This run uses the IHP SG13G2 PDK with a modified .lib file. The gates' delay, capacitance and power values were changed, so the results differ from those of the original IHP SG13G2. The other PDK files (.lef, .gds, wire RC) are unchanged.

<file path="src/rtl/zigbee_pkg.sv">
// Shared constants and types for the ZigBee symbol/word datapath.
// Used by symbol_packer and its nibble-lane write decoder.
package zigbee_pkg;

    localparam int SYM_W         = 4;
    localparam int SYMS_PER_WORD = 8;
    localparam int WORD_W        = 32;
    localparam int CNT_W         = 4;
    localparam int POS_W         = 3;

    typedef logic [SYM_W-1:0]  sym_t;
    typedef logic [WORD_W-1:0] word_t;
    typedef logic [CNT_W-1:0]  symcnt_t;

endpackage

</file>
<file path="src/rtl/sym_lane_wr.sv">
// Combinational 1-to-8 nibble-lane write decoder: merges one symbol into the accumulator.
// Lane order is LSB-first unless SYMBOL_PACKER_MSB_FIRST_EN is defined.
module sym_lane_wr
    import zigbee_pkg::*;
(
    input  word_t            acc_i,
    input  sym_t             sym_i,
    input  logic [POS_W-1:0] pos_i,
    output word_t            word_o
);

    logic [POS_W-1:0] lane_s;
    logic [4:0]       shamt_s;

    // Map symbol position to a nibble lane and overwrite that lane in the accumulator.
    always_comb begin
`ifdef SYMBOL_PACKER_MSB_FIRST_EN
        lane_s = POS_W'(SYMS_PER_WORD - 1) - pos_i;
`else
        lane_s = pos_i;
`endif
        shamt_s = {lane_s, 2'b00};
        word_o  = (acc_i & ~(WORD_W'(4'hF) << shamt_s)) | (WORD_W'(sym_i) << shamt_s);
    end

endmodule

</file>
<file path="src/rtl/symbol_packer.sv">
// Packs 4-bit ZigBee symbols into 32-bit words with early termination on a last flag.
// Optional macro SYMBOL_PACKER_MSB_FIRST_EN places the first symbol in the top nibble.
module symbol_packer
    import zigbee_pkg::*;
(
    input  logic         inClk,
    input  logic         inRst,
    input  logic [3:0]   inSym,
    input  logic         inSymValid,
    input  logic         inSymLast,
    output logic         outSymReady,
    output logic [31:0]  outWord,
    output logic [3:0]   outWordCnt,
    output logic         outWordLast,
    output logic         outWordValid,
    input  logic         inWordReady
);

    word_t   acc_q,   acc_d;
    symcnt_t cnt_q,   cnt_d;
    word_t   word_q,  word_d;
    symcnt_t wcnt_q,  wcnt_d;
    logic    wlast_q, wlast_d;
    logic    wvld_q,  wvld_d;

    logic    accept_s;
    logic    complete_s;
    word_t   merged_s;

    sym_lane_wr u_lane_wr (
        .acc_i  (acc_q),
        .sym_i  (inSym),
        .pos_i  (cnt_q[POS_W-1:0]),
        .word_o (merged_s)
    );

    // Handshake: room exists when no word is pending or the pending one leaves this cycle.
    always_comb begin
        outSymReady = !inRst && (!wvld_q || inWordReady);
        accept_s    = inSymValid && outSymReady;
        complete_s  = accept_s && ((cnt_q == symcnt_t'(SYMS_PER_WORD - 1)) || inSymLast);
    end

    // Next-state for accumulator, symbol counter and output word register.
    always_comb begin
        acc_d   = acc_q;
        cnt_d   = cnt_q;
        word_d  = word_q;
        wcnt_d  = wcnt_q;
        wlast_d = wlast_q;
        wvld_d  = wvld_q;
        if (complete_s) begin
            word_d  = merged_s;
            wcnt_d  = cnt_q + 4'd1;
            wlast_d = inSymLast;
            wvld_d  = 1'b1;
            acc_d   = 32'h0000_0000;
            cnt_d   = 4'd0;
        end else begin
            if (accept_s) begin
                acc_d = merged_s;
                cnt_d = cnt_q + 4'd1;
            end else begin
                acc_d = acc_q;
            end
            if (wvld_q && inWordReady) begin
                wvld_d = 1'b0;
            end else begin
                wvld_d = wvld_q;
            end
        end
    end

    // State registers with synchronous reset that discards any partial or pending word.
    always_ff @(posedge inClk) begin
        if (inRst) begin
            acc_q   <= 32'h0000_0000;
            cnt_q   <= 4'd0;
            word_q  <= 32'h0000_0000;
            wcnt_q  <= 4'd0;
            wlast_q <= 1'b0;
            wvld_q  <= 1'b0;
        end else begin
            acc_q   <= acc_d;
            cnt_q   <= cnt_d;
            word_q  <= word_d;
            wcnt_q  <= wcnt_d;
            wlast_q <= wlast_d;
            wvld_q  <= wvld_d;
        end
    end

    assign outWord      = word_q;
    assign outWordCnt   = wcnt_q;
    assign outWordLast  = wlast_q;
    assign outWordValid = wvld_q;

endmodule

</file>
<file path="config.mk">
export PLATFORM = ihp-sg13g2
export DESIGN_NAME = symbol_packer
export DESIGN_NICKNAME = d
export VERILOG_FILES = /design/src/rtl/zigbee_pkg.sv /design/src/rtl/sym_lane_wr.sv /design/src/rtl/symbol_packer.sv
export SDC_FILE = /design/constraint.sdc
export NUM_CORES = 1
export LEC_CHECK = 0
export ABC_AREA = 1
export ABC_CLOCK_PERIOD_IN_PS = 800
export BUFFER_PORTS_ARGS = -buffer_cell sg13g2_buf_2
export CORE_MARGIN = 18
export CORE_UTILIZATION = 25
export CTS_CLUSTER_SIZE = 5
export DETAILED_ROUTE_END_ITERATION = 10
export GPL_TIMING_DRIVEN = 1
export LIB_FILES = /design/modified/sg13g2_stdcell_typ_1p20V_25C.lib
export PLACE_DENSITY_LB_ADDON = 0.12
export SKIP_LAST_GASP = 1
export SYNTH_ARGS = -nofsm -noshare
export SYNTH_HDL_FRONTEND = slang
export SYNTH_SLANG_ARGS = --single-unit
</file>
<file path="constraint.sdc">
create_clock -name inClk -period 0.8 [get_ports inClk]
set_input_delay 0.04 -clock inClk [delete_from_list [all_inputs] [get_ports inClk]]
set_output_delay 0.04 -clock inClk [all_outputs]
set_load 0.01 [all_outputs]
</file>
<file path="ihp-sg13g2_excerpts/config.mk">
# Some lines of ihp-sg13g2/config.mk
# A value set with ?= is a default, which the design's own settings replace.
export DONT_USE_CELLS += \
sg13g2_lgcp_1 \
sg13g2_sighold \
sg13g2_slgcp_1 \
sg13g2_dfrbp_2
export IO_PLACER_V ?= Metal2
export IO_PLACER_H ?= Metal3
export CORE_MARGIN ?= 17.5
export PLACE_DENSITY ?= 0.65
export MIN_ROUTING_LAYER    ?= Metal2
export MAX_ROUTING_LAYER    ?= Metal5
</file>
<file path="ihp-sg13g2_excerpts/tech.lef">
# Some lines of ihp-sg13g2/lef/sg13g2_tech.lef
LAYER Metal1
  TYPE ROUTING ;
  DIRECTION HORIZONTAL ;
  PITCH 0.42 ;
  WIDTH 0.16 ;
END Metal1
LAYER Metal2
  TYPE ROUTING ;
  DIRECTION VERTICAL ;
  PITCH 0.48 ;
  WIDTH 0.20 ;
END Metal2
LAYER Metal3
  TYPE ROUTING ;
  DIRECTION HORIZONTAL ;
  PITCH 0.42 ;
  WIDTH 0.20 ;
END Metal3
LAYER Metal4
  TYPE ROUTING ;
  DIRECTION VERTICAL ;
  PITCH 0.48 ;
  WIDTH 0.20 ;
END Metal4
LAYER Metal5
  TYPE ROUTING ;
  DIRECTION HORIZONTAL ;
  PITCH 0.42 ;
  WIDTH 0.20 ;
END Metal5
# Some lines of ihp-sg13g2/lef/sg13g2_stdcell.lef
SITE CoreSite
  CLASS CORE ;
  SIZE 0.48 BY 3.78 ;
END CoreSite
</file>
<file path="ihp-sg13g2_excerpts/setRC.tcl">
# Some lines of ihp-sg13g2/setRC.tcl
# Resistance in kohm and capacitance in pF, per um of wire. Final timing uses extracted values instead.
set_layer_rc -layer Metal2 -resistance 2.53519E-03 -capacitance 1.69121E-04
set_layer_rc -layer Metal3 -resistance 1.54329E-03 -capacitance 1.82832E-04
set_layer_rc -layer Metal4 -resistance 6.31424E-04 -capacitance 1.66454E-04
set_layer_rc -layer Metal5 -resistance 6.84051E-04 -capacitance 8.57431E-05
set_wire_rc -signal -resistance 2.07259E-03 -capacitance 1.73072E-04
set_wire_rc -clock -resistance 2.48603E-03 -capacitance 1.44812E-04
</file>
<file path="ihp-sg13g2_excerpts/modified/cells.lib">
/* modified .lib: these are not the original PDK's values */
/* An excerpt, not the whole library; the values are the modified ones that the flow read. Cells:
   for some kinds of gate, the type with the most total area after synthesis of the first run. Some
   cells of the worst setup path after synthesis of the first run are included. Delay tables are
   given for some arcs of that path, cut to the rows and columns near its slews and loads. The other
   tables are samples, cut to their first index points. Other cells, attributes and tables are
   omitted. */
/* /design/modified/sg13g2_stdcell_typ_1p20V_25C.lib (modified) */
library (sg13g2_stdcell_typ_1p20V_25C) {
  delay_model : table_lookup;
  capacitive_load_unit (1,pf);
  leakage_power_unit : "1pW";
  time_unit : "1ns";
  voltage_unit : "1V";
  nom_voltage : 1.2;
  power_lut_template (POWER_7x7ds1) {
    variable_1 : input_transition_time;
    variable_2 : total_output_net_capacitance;
  }
  lu_table_template (TIMING_DELAY_7x7ds1) {
    variable_1 : input_net_transition;
    variable_2 : total_output_net_capacitance;
  }
  power_lut_template (passive_POWER_7x1ds1) {
    variable_1 : input_transition_time;
  }
  cell (sg13g2_a21oi_1) {
    area : 9.072;
    cell_leakage_power : 88.1473;
    pin (Y) {
      direction : "output";
      function : "!((A1*A2)+B1)";
      max_capacitance : 0.3;
      timing () {
        related_pin : "A1";
        timing_sense : negative_unate;
        timing_type : combinational;
        cell_rise (TIMING_DELAY_7x7ds1) {
          index_1 ("0.0186, 0.0966");
          index_2 ("0.001, 0.0234, 0.039");
          values ( \
            "0.0398737, 0.151898, 0.228426", \
            "0.0617506, 0.179488, 0.256376" \
          );
        }
      }
    }
    pin (A1) {
      direction : "input";
      capacitance : 0.00301392;
    }
    pin (A2) {
      direction : "input";
      capacitance : 0.00304949;
    }
    pin (B1) {
      direction : "input";
      capacitance : 0.00287829;
    }
  }
  cell (sg13g2_buf_8) {
    area : 23.5872;
    cell_leakage_power : 761.959;
    pin (X) {
      direction : "output";
      function : "A";
      max_capacitance : 2.4;
      timing () {
        related_pin : "A";
        timing_sense : positive_unate;
        timing_type : combinational;
        cell_rise (TIMING_DELAY_7x7ds1) {
          index_1 ("0.0186, 0.0966, 0.174");
          index_2 ("0.001, 0.1872, 0.312");
          values ( \
            "0.0335222, 0.0772266, 0.103547", \
            "0.0562071, 0.100617, 0.126848", \
            "0.0709656, 0.116554, 0.142728" \
          );
        }
      }
    }
    pin (A) {
      direction : "input";
      capacitance : 0.0101076;
    }
  }
  cell (sg13g2_dfrbpq_1) {
    area : 48.9888;
    cell_leakage_power : 454.359;
    pin (Q) {
      direction : "output";
      function : "IQ";
      max_capacitance : 0.3;
      timing () {
        related_pin : "CLK";
        timing_sense : non_unate;
        timing_type : rising_edge;
        cell_fall (TIMING_DELAY_7x7ds1) {
          index_1 ("0.0186, 0.0966");
          index_2 ("0.001, 0.0234");
          values ( \
            "0.101828, 0.138018", \
            "0.12665, 0.162923" \
          );
        }
      }
    }
    pin (CLK) {
      direction : "input";
      capacitance : 0.00243732;
      internal_power () {
        rise_power (passive_POWER_7x1ds1) {
          index_1 ("0.0186, 0.0966");
          values ( \
            "0.00872697, 0.0084218" \
          );
        }
      }
    }
    pin (D) {
      direction : "input";
      capacitance : 0.00124927;
    }
    pin (RESET_B) {
      direction : "input";
      capacitance : 0.00447626;
    }
    ff (IQ,IQN) {
      clear : "RESET_B'";
      clocked_on : "CLK";
      next_state : "D";
    }
  }
  cell (sg13g2_inv_1) {
    area : 5.4432;
    cell_leakage_power : 47.2524;
    pin (Y) {
      direction : "output";
      function : "!(A)";
      max_capacitance : 0.3;
    }
    pin (A) {
      direction : "input";
      capacitance : 0.00235131;
    }
  }
  cell (sg13g2_inv_2) {
    area : 7.2576;
    pin (Y) {
      direction : "output";
      function : "!(A)";
      max_capacitance : 0.6;
      timing () {
        related_pin : "A";
        timing_sense : negative_unate;
        timing_type : combinational;
        cell_rise (TIMING_DELAY_7x7ds1) {
          index_1 ("0.0186, 0.0966");
          index_2 ("0.001, 0.0468");
          values ( \
            "0.0141266, 0.0665987", \
            "0.0265942, 0.100106" \
          );
        }
      }
    }
    pin (A) {
      direction : "input";
      capacitance : 0.0046534;
    }
  }
  cell (sg13g2_nand2_1) {
    area : 7.2576;
    cell_leakage_power : 48.7474;
    pin (Y) {
      direction : "output";
      function : "!(A*B)";
      max_capacitance : 0.3;
      timing () {
        related_pin : "A";
        timing_sense : negative_unate;
        timing_type : combinational;
        cell_rise (TIMING_DELAY_7x7ds1) {
          index_1 ("0.0186, 0.0966, 0.174");
          index_2 ("0.001, 0.0234, 0.039");
          values ( \
            "0.0129493, 0.0495104, 0.0741547", \
            "0.0249122, 0.0738224, 0.0993459", \
            "0.0308822, 0.0930856, 0.121657" \
          );
        }
      }
      internal_power () {
        related_pin : "B";
        rise_power (POWER_7x7ds1) {
          index_1 ("0.0186, 0.0966, 0.174");
          index_2 ("0.001, 0.0234");
          values ( \
            "0.00187979, 0.00202197", \
            "0.00173278, 0.00189078", \
            "0.00184489, 0.00183136" \
          );
        }
      }
    }
    pin (A) {
      direction : "input";
      capacitance : 0.00337654;
    }
    pin (B) {
      direction : "input";
      capacitance : 0.0034844;
    }
  }
  cell (sg13g2_nor2_1) {
    area : 7.2576;
    cell_leakage_power : 55.5587;
    pin (Y) {
      direction : "output";
      function : "!(A+B)";
      max_capacitance : 0.3;
      timing () {
        related_pin : "B";
        timing_sense : negative_unate;
        timing_type : combinational;
        cell_fall (TIMING_DELAY_7x7ds1) {
          index_1 ("0.0186, 0.0966");
          index_2 ("0.001, 0.0234");
          values ( \
            "0.0109693, 0.0368703", \
            "0.0215982, 0.0598905" \
          );
        }
      }
      internal_power () {
        related_pin : "B";
        rise_power (POWER_7x7ds1) {
          index_1 ("0.0186, 0.0966");
          index_2 ("0.001, 0.0234, 0.039");
          values ( \
            "0.00120234, 0.00142722, 0.00142857", \
            "0.00115744, 0.00129088, 0.00131" \
          );
        }
      }
    }
    pin (A) {
      direction : "input";
      capacitance : 0.00325353;
    }
    pin (B) {
      direction : "input";
      capacitance : 0.00312339;
    }
  }
  cell (sg13g2_nor2_2) {
    area : 10.8864;
    pin (Y) {
      direction : "output";
      function : "!(A+B)";
      max_capacitance : 0.3;
      timing () {
        related_pin : "B";
        timing_sense : negative_unate;
        timing_type : combinational;
        cell_fall (TIMING_DELAY_7x7ds1) {
          index_1 ("0.0186, 0.0966");
          index_2 ("0.001, 0.0234, 0.039");
          values ( \
            "0.00987855, 0.0238052, 0.0325274", \
            "0.0193167, 0.0435249, 0.05472" \
          );
        }
      }
    }
    pin (A) {
      direction : "input";
      capacitance : 0.00620955;
    }
    pin (B) {
      direction : "input";
      capacitance : 0.00599662;
    }
  }
  cell (sg13g2_nor3_2) {
    area : 16.3296;
    pin (Y) {
      direction : "output";
      function : "!(A+B+C)";
      max_capacitance : 0.6;
      timing () {
        related_pin : "B";
        timing_sense : negative_unate;
        timing_type : combinational;
        cell_rise (TIMING_DELAY_7x7ds1) {
          index_1 ("0.0186, 0.0966");
          index_2 ("0.001, 0.0468");
          values ( \
            "0.0323488, 0.134697", \
            "0.0446218, 0.149244" \
          );
        }
      }
      timing () {
        related_pin : "C";
        timing_sense : negative_unate;
        timing_type : combinational;
        cell_rise (TIMING_DELAY_7x7ds1) {
          index_1 ("0.0186, 0.0966");
          index_2 ("0.001, 0.0468");
          values ( \
            "0.023149, 0.126763", \
            "0.0347637, 0.14142" \
          );
        }
      }
    }
    pin (A) {
      direction : "input";
      capacitance : 0.00616287;
    }
    pin (B) {
      direction : "input";
      capacitance : 0.00615443;
    }
    pin (C) {
      direction : "input";
      capacitance : 0.00596188;
    }
  }
  cell (sg13g2_tiehi) {
    area : 7.2576;
    cell_leakage_power : 40.0656;
    pin (L_HI) {
      direction : "output";
      function : "1";
    }
  }
}
</file>
# results with the modified .lib
======== Yosys cells after proc, flatten, opt, wreduce, memory -nomap -nowiden ========
Cells that the tools add are included.
operators by class
  $add $sub $neg .......................... 1
  $mul .................................... 0
  divide/modulo/power cells ............... 0
  magnitude comparators ................... 0
  equality and inequality tests ........... 1
  shift operators ......................... 2
  multiplexer cells ....................... 2
  bitwise gates (word level) .............. 3
  reduce and logical (&&, ||, !) cells .... 10
operators with widths
  operator                                                             number
  32-bit bitwise AND                                                   1
  32-bit NOT                                                           1
  32-bit bitwise OR                                                    1
  4-bit by 5-bit << shifter with 32-bit output                         1
  4-bit by 5-bit << shifter with 32-bit output (first input constant)  1
  4-bit by 1-bit adder with 4-bit output (second input constant)       1
  4-bit by 3-bit == test with 1-bit output (second input constant)     1
  1-bit logical AND                                                    4
  1-bit logical NOT                                                    2
  1-bit logical OR                                                     2
  1-bit two-way mux                                                    2
  2-bit nonzero test                                                   1
  2-bit OR reduction                                                   1
word-level totals
  bits in registers ....................... 74
  bits in latches ......................... 0
  bits in writable memories ............... 0
  memory bits (read-only) ................. 0
  input port bits ......................... 9
  output and inout bits ................... 39
  logic and storage cells ................. 25
  memories kept ........................... 0

======== Longest topological paths before layout ========
Gate-level depths: netlist of the first run.
  word-level depth ........................ 6
  depth in mapped cells ................... 9
  depth with buffers taken out ............ 8

======== By module ========
Synthesis of the first run repeated with hierarchy kept, for this count alone.
unflattened totals
  cell total of the unflattened synthesis .. 469
  area total of the unflattened synthesis .. 7,052.6 um2
modules (own cells, without submodules)
  module         times used  cells each  area an instance (um2)  seq. area each (um2)
  symbol_packer  1           350         6,056.5                 3,625.2
  sym_lane_wr    1           119         996.1                   0.0

======== Least setup slack after synthesis of the first run ========
Ideal clock, no wire load.
  path type ............................... register to register
  start ................................... register wvld_q, in the netlist outWordValid
  end ..................................... register word_q[16], in the netlist outWord[16]
  setup time .............................. 77 ps
  arrival ................................. 466 ps
  data required time ...................... 723 ps
  setup slack ............................. 257 ps
  cell stages (with the launch flop) ...... 10
  buffers on the path ..................... 3
  period minus slack after synthesis ...... 543 ps
  cells stage by stage .................... dfrbpq_1 -> inv_2 -> nor2_2 -> nor3_2 -> nor2b_2 -> buf_8 -> buf_8 -> buf_8 -> nor2_1 -> nor3_2
between the ends
  longest elaborated chain between the ends .. 5
RTL lines
  what                    RTL line             RTL
  from (decl)             symbol_packer.sv:24  logic wvld_q, wvld_d;
  from (signal assigned)  symbol_packer.sv:89  wvld_q <= wvld_d;
  1-bit logical NOT       symbol_packer.sv:39  outSymReady = !inRst && (!wvld_q || inWordReady);
  1-bit logical OR        symbol_packer.sv:39
  1-bit logical AND       symbol_packer.sv:39
  1-bit logical AND       symbol_packer.sv:40  accept_s = inSymValid && outSymReady;
  1-bit logical AND       symbol_packer.sv:41  complete_s = accept_s && ((cnt_q == symcnt_t'(SYMS_PER_WORD - 1)) || inSymLast);
  to (signal assigned)    symbol_packer.sv:86  word_q <= word_d;
  to (decl)               symbol_packer.sv:21  word_t word_q, word_d;
Every way passes these cells.
A chain may end at the register's enable or synchronous reset.

======== Worst setup path in the final report of the first run ========
  start ................................... register cnt_q[2]
  end ..................................... register word_q[26], in the netlist outWord[26]
between the ends
  longest elaborated chain between the ends .. 4
RTL lines
  what                                          RTL line             RTL
  from (decl)                                   symbol_packer.sv:20  symcnt_t cnt_q, cnt_d;
  from (signal assigned)                        symbol_packer.sv:85  cnt_q <= cnt_d;
  4-bit by 5-bit << shifter with 32-bit output  sym_lane_wr.sv:23    word_o = (acc_i & ~(WORD_W'(4'hF) << shamt_s)) | (WORD_W'(sym_i) << shamt_s);
  32-bit NOT                                    sym_lane_wr.sv:23
  32-bit bitwise AND                            sym_lane_wr.sv:23
  32-bit bitwise OR                             sym_lane_wr.sv:23
Parallel ways exist; a longest one is shown, timed or not.

======== The excerpt's cells in the synthesized netlist of the first run ========
instances and area
  library cell                   number  area (um2)
  dfrbpq_1                       74      3,625.2
  nor2_1                         159     1,154.0
  nand2_1                        100     725.8
  inv_1                          39      212.3
  buf_8                          8       188.7
  nor3_2                         10      163.3
  inv_2                          5       36.3
  nor2_2                         2       21.8
  a21oi_1                        1       9.1
  tiehi                          1       7.3
  types not in the excerpt (10)  156     1,478.7
  total                          555     7,622.3

======== Worst setup path after synthesis of the first run, arc by arc ========
Ideal clock, no wire load.
start of the path
  path type ............................... register to register
  clock arrival at the launching flip-flop .. 0.0000 ns
arc by arc
  library cell  timing arc  edge in and out  input slew (ns)  output load (pF)  arc delay (ns)
  dfrbpq_1      CLK to Q    rise to fall     0.0000           0.0146            0.1178
  inv_2         A to Y      fall to rise     0.0352           0.0062            0.0232
  nor2_2        B to Y      rise to fall     0.0184           0.0121            0.0167
  nor3_2        C to Y      fall to rise     0.0128           0.0192            0.0633
  nor2b_2       B_N to Y    rise to rise     0.0769           0.0103            0.0672
  buf_8         A to X      rise to rise     0.0308           0.0313            0.0442
  buf_8         A to X      rise to rise     0.0177           0.0411            0.0427
  buf_8         A to X      rise to rise     0.0202           0.0320            0.0413
  nor2_1        B to Y      rise to fall     0.0176           0.0062            0.0168
  nor3_2        B to Y      fall to rise     0.0171           0.0012            0.0326
at the end point
  arrival ................................. 0.4658 ns
  data required time ...................... 0.7227 ns
  setup slack ............................. 0.2569 ns

# results with the modified .lib
==> results_dict.tcl, run 1 <==
set metrics [dict create \
    finalMaxSlewViolations 0 \
    clk_pin_slew_ns 0.02 \
    wl_metal4_um 57 \
    ir_worst_vdd_uv 12200 \
    core_area_um2 29600 \
    fmax_mhz 1450 \
    via_count 3383 \
    start_util 0.257 \
    cts_tree "done" \
    synth_area_um2 7620 \
    power_uw 9230 \
    skew_ns 0.00402 \
    grt_pass1_vias 3695 \
    cts.path.max_buffers 2 \
    cts_num_sinks 74 \
    cp-start-kind "flop" \
    taps 0 \
    worstPathBufferInverterCount 2 \
    ios 48 \
    cts_resized 0 \
    synth-seq-area-share 0.476 \
    power_density_nw_per_um2 992 \
    num_antenna_cells 0 \
    grt_usage 0.0467 \
    detail_route.iter0.violations 91 \
    clkLatencyLatePin_ns 0.18 \
    tightestPinTransition_ns 0.165 \
    slowest_stage "dfrbpq_1" \
    ys_types 20 \
    grt_pass1_wl_mm 23.3 \
    grt_overflow_total 0 \
    grt_max_degree 17 \
    crit_arrival_ns 0.79 \
    syn_avg_cell_area_um2 13.7 \
    syn_inst 555 \
    setup_tns_ns 0 \
    fin_hold_ws_ns 0.0277 \
    yosysTopAreaCell "dfrbpq_1" \
    dp_hpwl_mm 11.3 \
    cts_buffers 17 \
    drv_fanout 1 \
    firstDrtPassIters 4 \
    crit_top_cell "nand2_1" \
    fp-row-count 45 \
    final_common_cell "nor2_1" \
    slew_headroom 0.934 \
    fin_cells 711 \
    synth_area_leaders "dfrbpq_1 (48%), nor2_1 (15%), nand2_1 (9.5%), nor2b_1 (8.9%), nor3_1 (4.9%)" \
    max_cap_violations 0 \
    layout-drive-gt1-share 0.139 \
    place_inst 687 \
    port_buffers 47 \
    worstPathMaxFanout 8 \
    slowest_delay_ns 0.12 \
    hold_viol_final 0 \
    gp_congestion 0.481 \
    crit_path_cell_trace "buf_1, nor2b_2, nand2_1, nand2_1, nand2_2, buf_2, nand2_1, nor2b_1" \
    status "finished with violations" \
    drc 0 \
    dr_wl_metal3_mm 6.52 \
    root_buffer "buf_8" \
    setup_viol 0 \
    wl_metal2_mm 7.98 \
    worst_setup_path_end_kind "flop" \
    die_w_um 211 \
    nets 716 \
    fillers 2047 \
    htreeDepth 4 \
    routed_wl_mm 14.5 \
    routedWlPerCell_um 20.5 \
    die_y_um 211 \
    path_class "reg2reg" \
    timing.final.ws_setup_ns 0.111 \
    ant_nets 0 \
    yosys_warnings 1 \
    fin_crit_sh 0.862 \
    antenna_found_initial 0 \
    p_leak_uw 0.917 \
    drt-vias-per-instance 4.76 \
    rsz0062_at_grt "no" \
    area_growth_pct 22.0 \
    path_delay_family "simple AND/OR/NAND/NOR gates" \
    place_ws_ns 0.103 \
    violations "max-fanout violations" \
    synth_top_area_frac 0.476 \
    ys_ff_latch 74 \
    finalCriticalPeriod_ns 0.689 \
    die_area_um2 44400 \
    layout_common_cells "nor2_1 (159), nand2_1 (100), nor2b_1 (75)" \
    crit_required_ns 0.90 \
    hold_path_class "in2reg" \
]
Yosys cell counts (all sizes together):
cell type  count
nor2         161
nand2        102
nor2b         78
dfrbpq        74
nor3          51
inv           45
buf           32
nand3          8
nor4           2
a21oi          1
tiehi          1
metal layers:
layer,vias to the layer above,share of wire,global-route usage
Metal4,0,0.0039,0.000299
Metal3,13,0.45,0.0787
Metal1,1974,-,-
Metal5,-,0,0
Metal2,1396,0.55,0.111
power by group:
part           switching (uW)  internal (uW)  total, uW
Clock                    1340           3230       4570
Sequential               34.8           4080       4110
Combinational             360            185        545
layout make-up:
class / instances / area, um2 / share of cell area
multi-input combinational: 403 / 3280 / 0.353
tie: 74 / 537 / 0.0578
clock buffer: 23 / 793 / 0.0853
timing repair buffer: 92 / 804 / 0.0864
inverter: 45 / 259 / 0.0279
sequential: 74 / 3630 / 0.390
metrics by stage:
stage | util | area (um2)
after floorplan | - | 8150
after global placement | 0.286 | 8490
after detailed placement | 0.286 | 8490
after CTS | 0.314 | 9300
after global routing | 0.314 | 9300
final | 0.314 | 9300
state kept, by name (all words and copies together), names as in the netlist:
name,count
outWordLast,1
outWordValid,1
outWordCnt,4
cnt_q,4
acc_q,32
outWord,32
repair_timing:
action	4_1_cts	5_1_grt
hold endpoints to repair	1	0
setup buffers	0	0
hold buffers	1	0
tightest hold or removal path: cells and delay by family:
family / cells / cell delay (ns)
and+or+nand+nor: 3 / 0.06
buffers and inverters: 2 / 0.08
cell families (layout without fill, tap and decap cells):
kind of cell / count (synthesis) / after routing / synth area share
and+or+nand+nor: 402 / 402 / 0.429
buffers and inverters: 77 / 160 / 0.0931
DFF: 74 / 74 / 0.476
other: 1 / 74 / 0.000952
AOI/OAI and AO/OA: 1 / 1 / 0.00119
worst paths after layout:
| path | endpoint | slack [ns] | from | depth (start not counted) |
|---|---|---|---|---|
| max | outWord[26] | 0.11 | cnt_q[2] | 8 |
| min | outWordLast | 0.03 | inSymLast | 5 |
| max reg2reg | outWord[26] | 0.11 | cnt_q[2] | 8 |
| min reg2reg | cnt_q[3] | 0.18 | cnt_q[3] | 2 |
Power figures use the tool's default switching activity.
==> run 2: changes to the inputs <==
- ABC_AREA: 1 -> default
- GPL_ROUTABILITY_DRIVEN: default -> 0
# results with the modified .lib
==> run 2 against run 1 <==
Effect of this change: the run still ends with max-fanout violations unresolved; sequential share of layout area increased by 1.5 points; critical path depth unchanged; cell area is 3.7% lower; fmax fell by 7.4%; wire length rose by 5.8%; synthesized area fell by 8.5%; total power down 0.33%; worst setup slack worse by 0.055 ns; non-clock buffer count increased by 27; core utilization increased by 1.7 points; largest power group unchanged.
==> results_dict.tcl, run 2 <==
set metrics [dict create \
    status "finished with violations" \
    violations "max-fanout violations" \
    power_uw 9200 \
    dp_hpwl_mm 11.6 \
    routed_wl_mm 15.4 \
    cts_buffers 17 \
    cts.path.max_buffers 2 \
    fmax_mhz 1340 \
    port_buffers 47 \
    nets 603 \
    slowest_stage "dlygate4sd3_1" \
    p_comb_frac 0.060 \
    use_metal2 0.129 \
    yosys_warnings 1 \
    routedWlPerCell_um 25.7 \
    synth_area_leaders "dfrbpq_1 (52%), a21oi_1 (9.4%), nor3_1 (8.2%), mux2_1 (5.5%), nor4_1 (3.1%)" \
    synth_flop_cell "dfrbpq_1" \
    seqPwrFrac 0.446 \
    dpl_cell_area_um2 8120 \
    htreeDepth 4 \
    top_usage_layer "Metal2" \
    fin_crit_sh 0.930 \
    setup_viol 0 \
    power.internal_uw 7490 \
    design_area_um2 8960 \
    antenna_found_initial 0 \
    detail_route.iter0.violations 206 \
    ys_ff_latch 74 \
    drt-vias-per-instance 5.60 \
    area_growth_pct 28.5 \
    ys_types 24 \
    cts_num_sinks 74 \
    firstDrtPassIters 4 \
    synth-seq-area-share 0.520 \
    grt_usage 0.0525 \
    switching_share 0.186 \
    crit_top_cell "buf_2" \
    switchingPower_uw 1710 \
    slew_headroom 0.943 \
    die_area_um2 41200 \
    grt_pass1_wl_mm 24.2 \
    synth.most_common_cell "dfrbpq_1" \
    finalCriticalPeriod_ns 0.744 \
    syn_inst 424 \
    crit_path_cell_trace "dlygate4sd3_1, buf_2, nand2b_1, or2_1, buf_2, buf_2, nor4_1, nor3_1" \
    timing.final.ws_setup_ns 0.0558 \
    post-route-util 0.331 \
    fp-row-count 43 \
    clkLatencyLatePin_ns 0.18 \
    cts_tree "done" \
    worstPathMaxFanout 8 \
    ant_nets 0 \
    grt_pass1_vias 3590 \
    ios 48 \
    core_area_um2 27100 \
    rsz0062_at_grt "no" \
    start_util 0.258 \
    yosysTopAreaCell "dfrbpq_1" \
    p_leak_uw 0.830 \
    layout_common_cells "dfrbpq_1 (74), tiehi (74), a21oi_1 (72)" \
    gr-usage-metal4 0.00108 \
    metal3_usage 0.0845 \
    die_y_um 203 \
    taps 0 \
    drc 0 \
    place_ws_ns 0.0440 \
    slowest_delay_ns 0.22 \
    finalMaxSlewViolations 0 \
    die_w_um 203 \
    power_density_nw_per_um2 1030 \
    num_antenna_cells 0 \
    tightestPinTransition_ns 0.144 \
    path_class "in2reg" \
    skew_ns 0.00739 \
    crit_arrival_ns 0.85 \
    synthTopCellsByCount "dfrbpq_1 (74), a21oi_1 (72), nor3_1 (63)" \
    hold_path_class "in2reg" \
    syn_avg_cell_area_um2 16.4 \
    cp-start-kind "input port" \
    synth_area_um2 6970 \
    setup_tns_ns 0 \
    hold_viol_final 0 \
    crit_required_ns 0.91 \
    max_cap_violations 0 \
    grt_max_degree 17 \
    power_frac_clock 0.494 \
    clk_pin_slew_ns 0.01 \
    ir_worst_vdd_uv 28900 \
    grt_overflow_total 0 \
    synth_top_area_frac 0.520 \
    worst_setup_path_end_kind "flop" \
    fillers 1827 \
    via_count 3350 \
    drv_fanout 1 \
    root_buffer "buf_8" \
    layout-drive-gt1-share 0.139 \
]
## run 2: cell types whose count changed in the layout (fill, tap and decap cells not counted), sizes merged, moves of 21 or more
cell / delta
nor2: -142
nand2: -78
nor2b: -74
a21oi: +72
buf: +26
inv: -26
mux2: +21
## run 2: worst paths after layout
check / start / endpoint / slack (ns) / depth (start not counted)
worst max register to register: cnt_q[0] / acc_q[22] / 0.07 / 6
worst min register to register: acc_q[6] / acc_q[6] / 0.18 / 2
worst max-delay path: inRst / outWord[5] / 0.06 / 8
worst min-delay path: inWordReady / outWordValid / 0.07 / 5
## run 2: repair_timing
action | CTS | global route
setup buffers | 0 | 1
hold endpoints to repair | 4 | 0
endpoints found under the setup margin | 0 | 4
hold buffers | 2 | 0
gates resized for setup | 0 | 1
## run 2: logic make-up after synthesis
| family | synth area share |
|---|---|
| xor+xnor | 0.00208 |
| compound gates | 0.121 |
| mux | 0.0546 |
| flops | 0.520 |
| other cells | 0.00104 |
| buf+inv | 0.0700 |
| simple gates | 0.231 |
## run 2: through the flow
stage	hold slack (ns)	instances
4_1_cts	0.0522	597
2_1_floorplan	0.0951	497
6_report	0.0650	598
3_5_place_dp	0.135	572
3_3_place_gp	0.133	572
5_1_grt	0.0764	598
## run 2: power groups by stage
stage,Combinational (uW),Sequential [uW],Clock [uW]
3_5_place_dp,553,4130,0
3_3_place_gp,552,4130,0
2_1_floorplan,294,4130,0
6_report,551,4110,4540
4_1_cts,561,4110,4670
5_1_grt,626,4120,4820
## run 2: worst max-delay path, delay by kind of cell
kind          cells  cell delay [ns]
buf+inv           4             0.42
simple gates      4             0.39
## run 2: cell type report
| class | count | area [um2] | share of cell area |
|---|---|---|---|
| tie cells | 74 | 537 | 0.0600 |
| flip-flops and latches | 74 | 3630 | 0.405 |
| inverters | 19 | 103 | 0.0115 |
| multi-input cells | 289 | 2850 | 0.318 |
| clock buffers | 23 | 793 | 0.0885 |
| repair buffers | 119 | 1050 | 0.117 |
## run 2: metal layers
metal / wire, um / vias up
Metal5: 0 / -
Metal4: 143 / 0
Metal3: 6800 / 19
Metal2: 8450 / 1500
Metal1: - / 1831
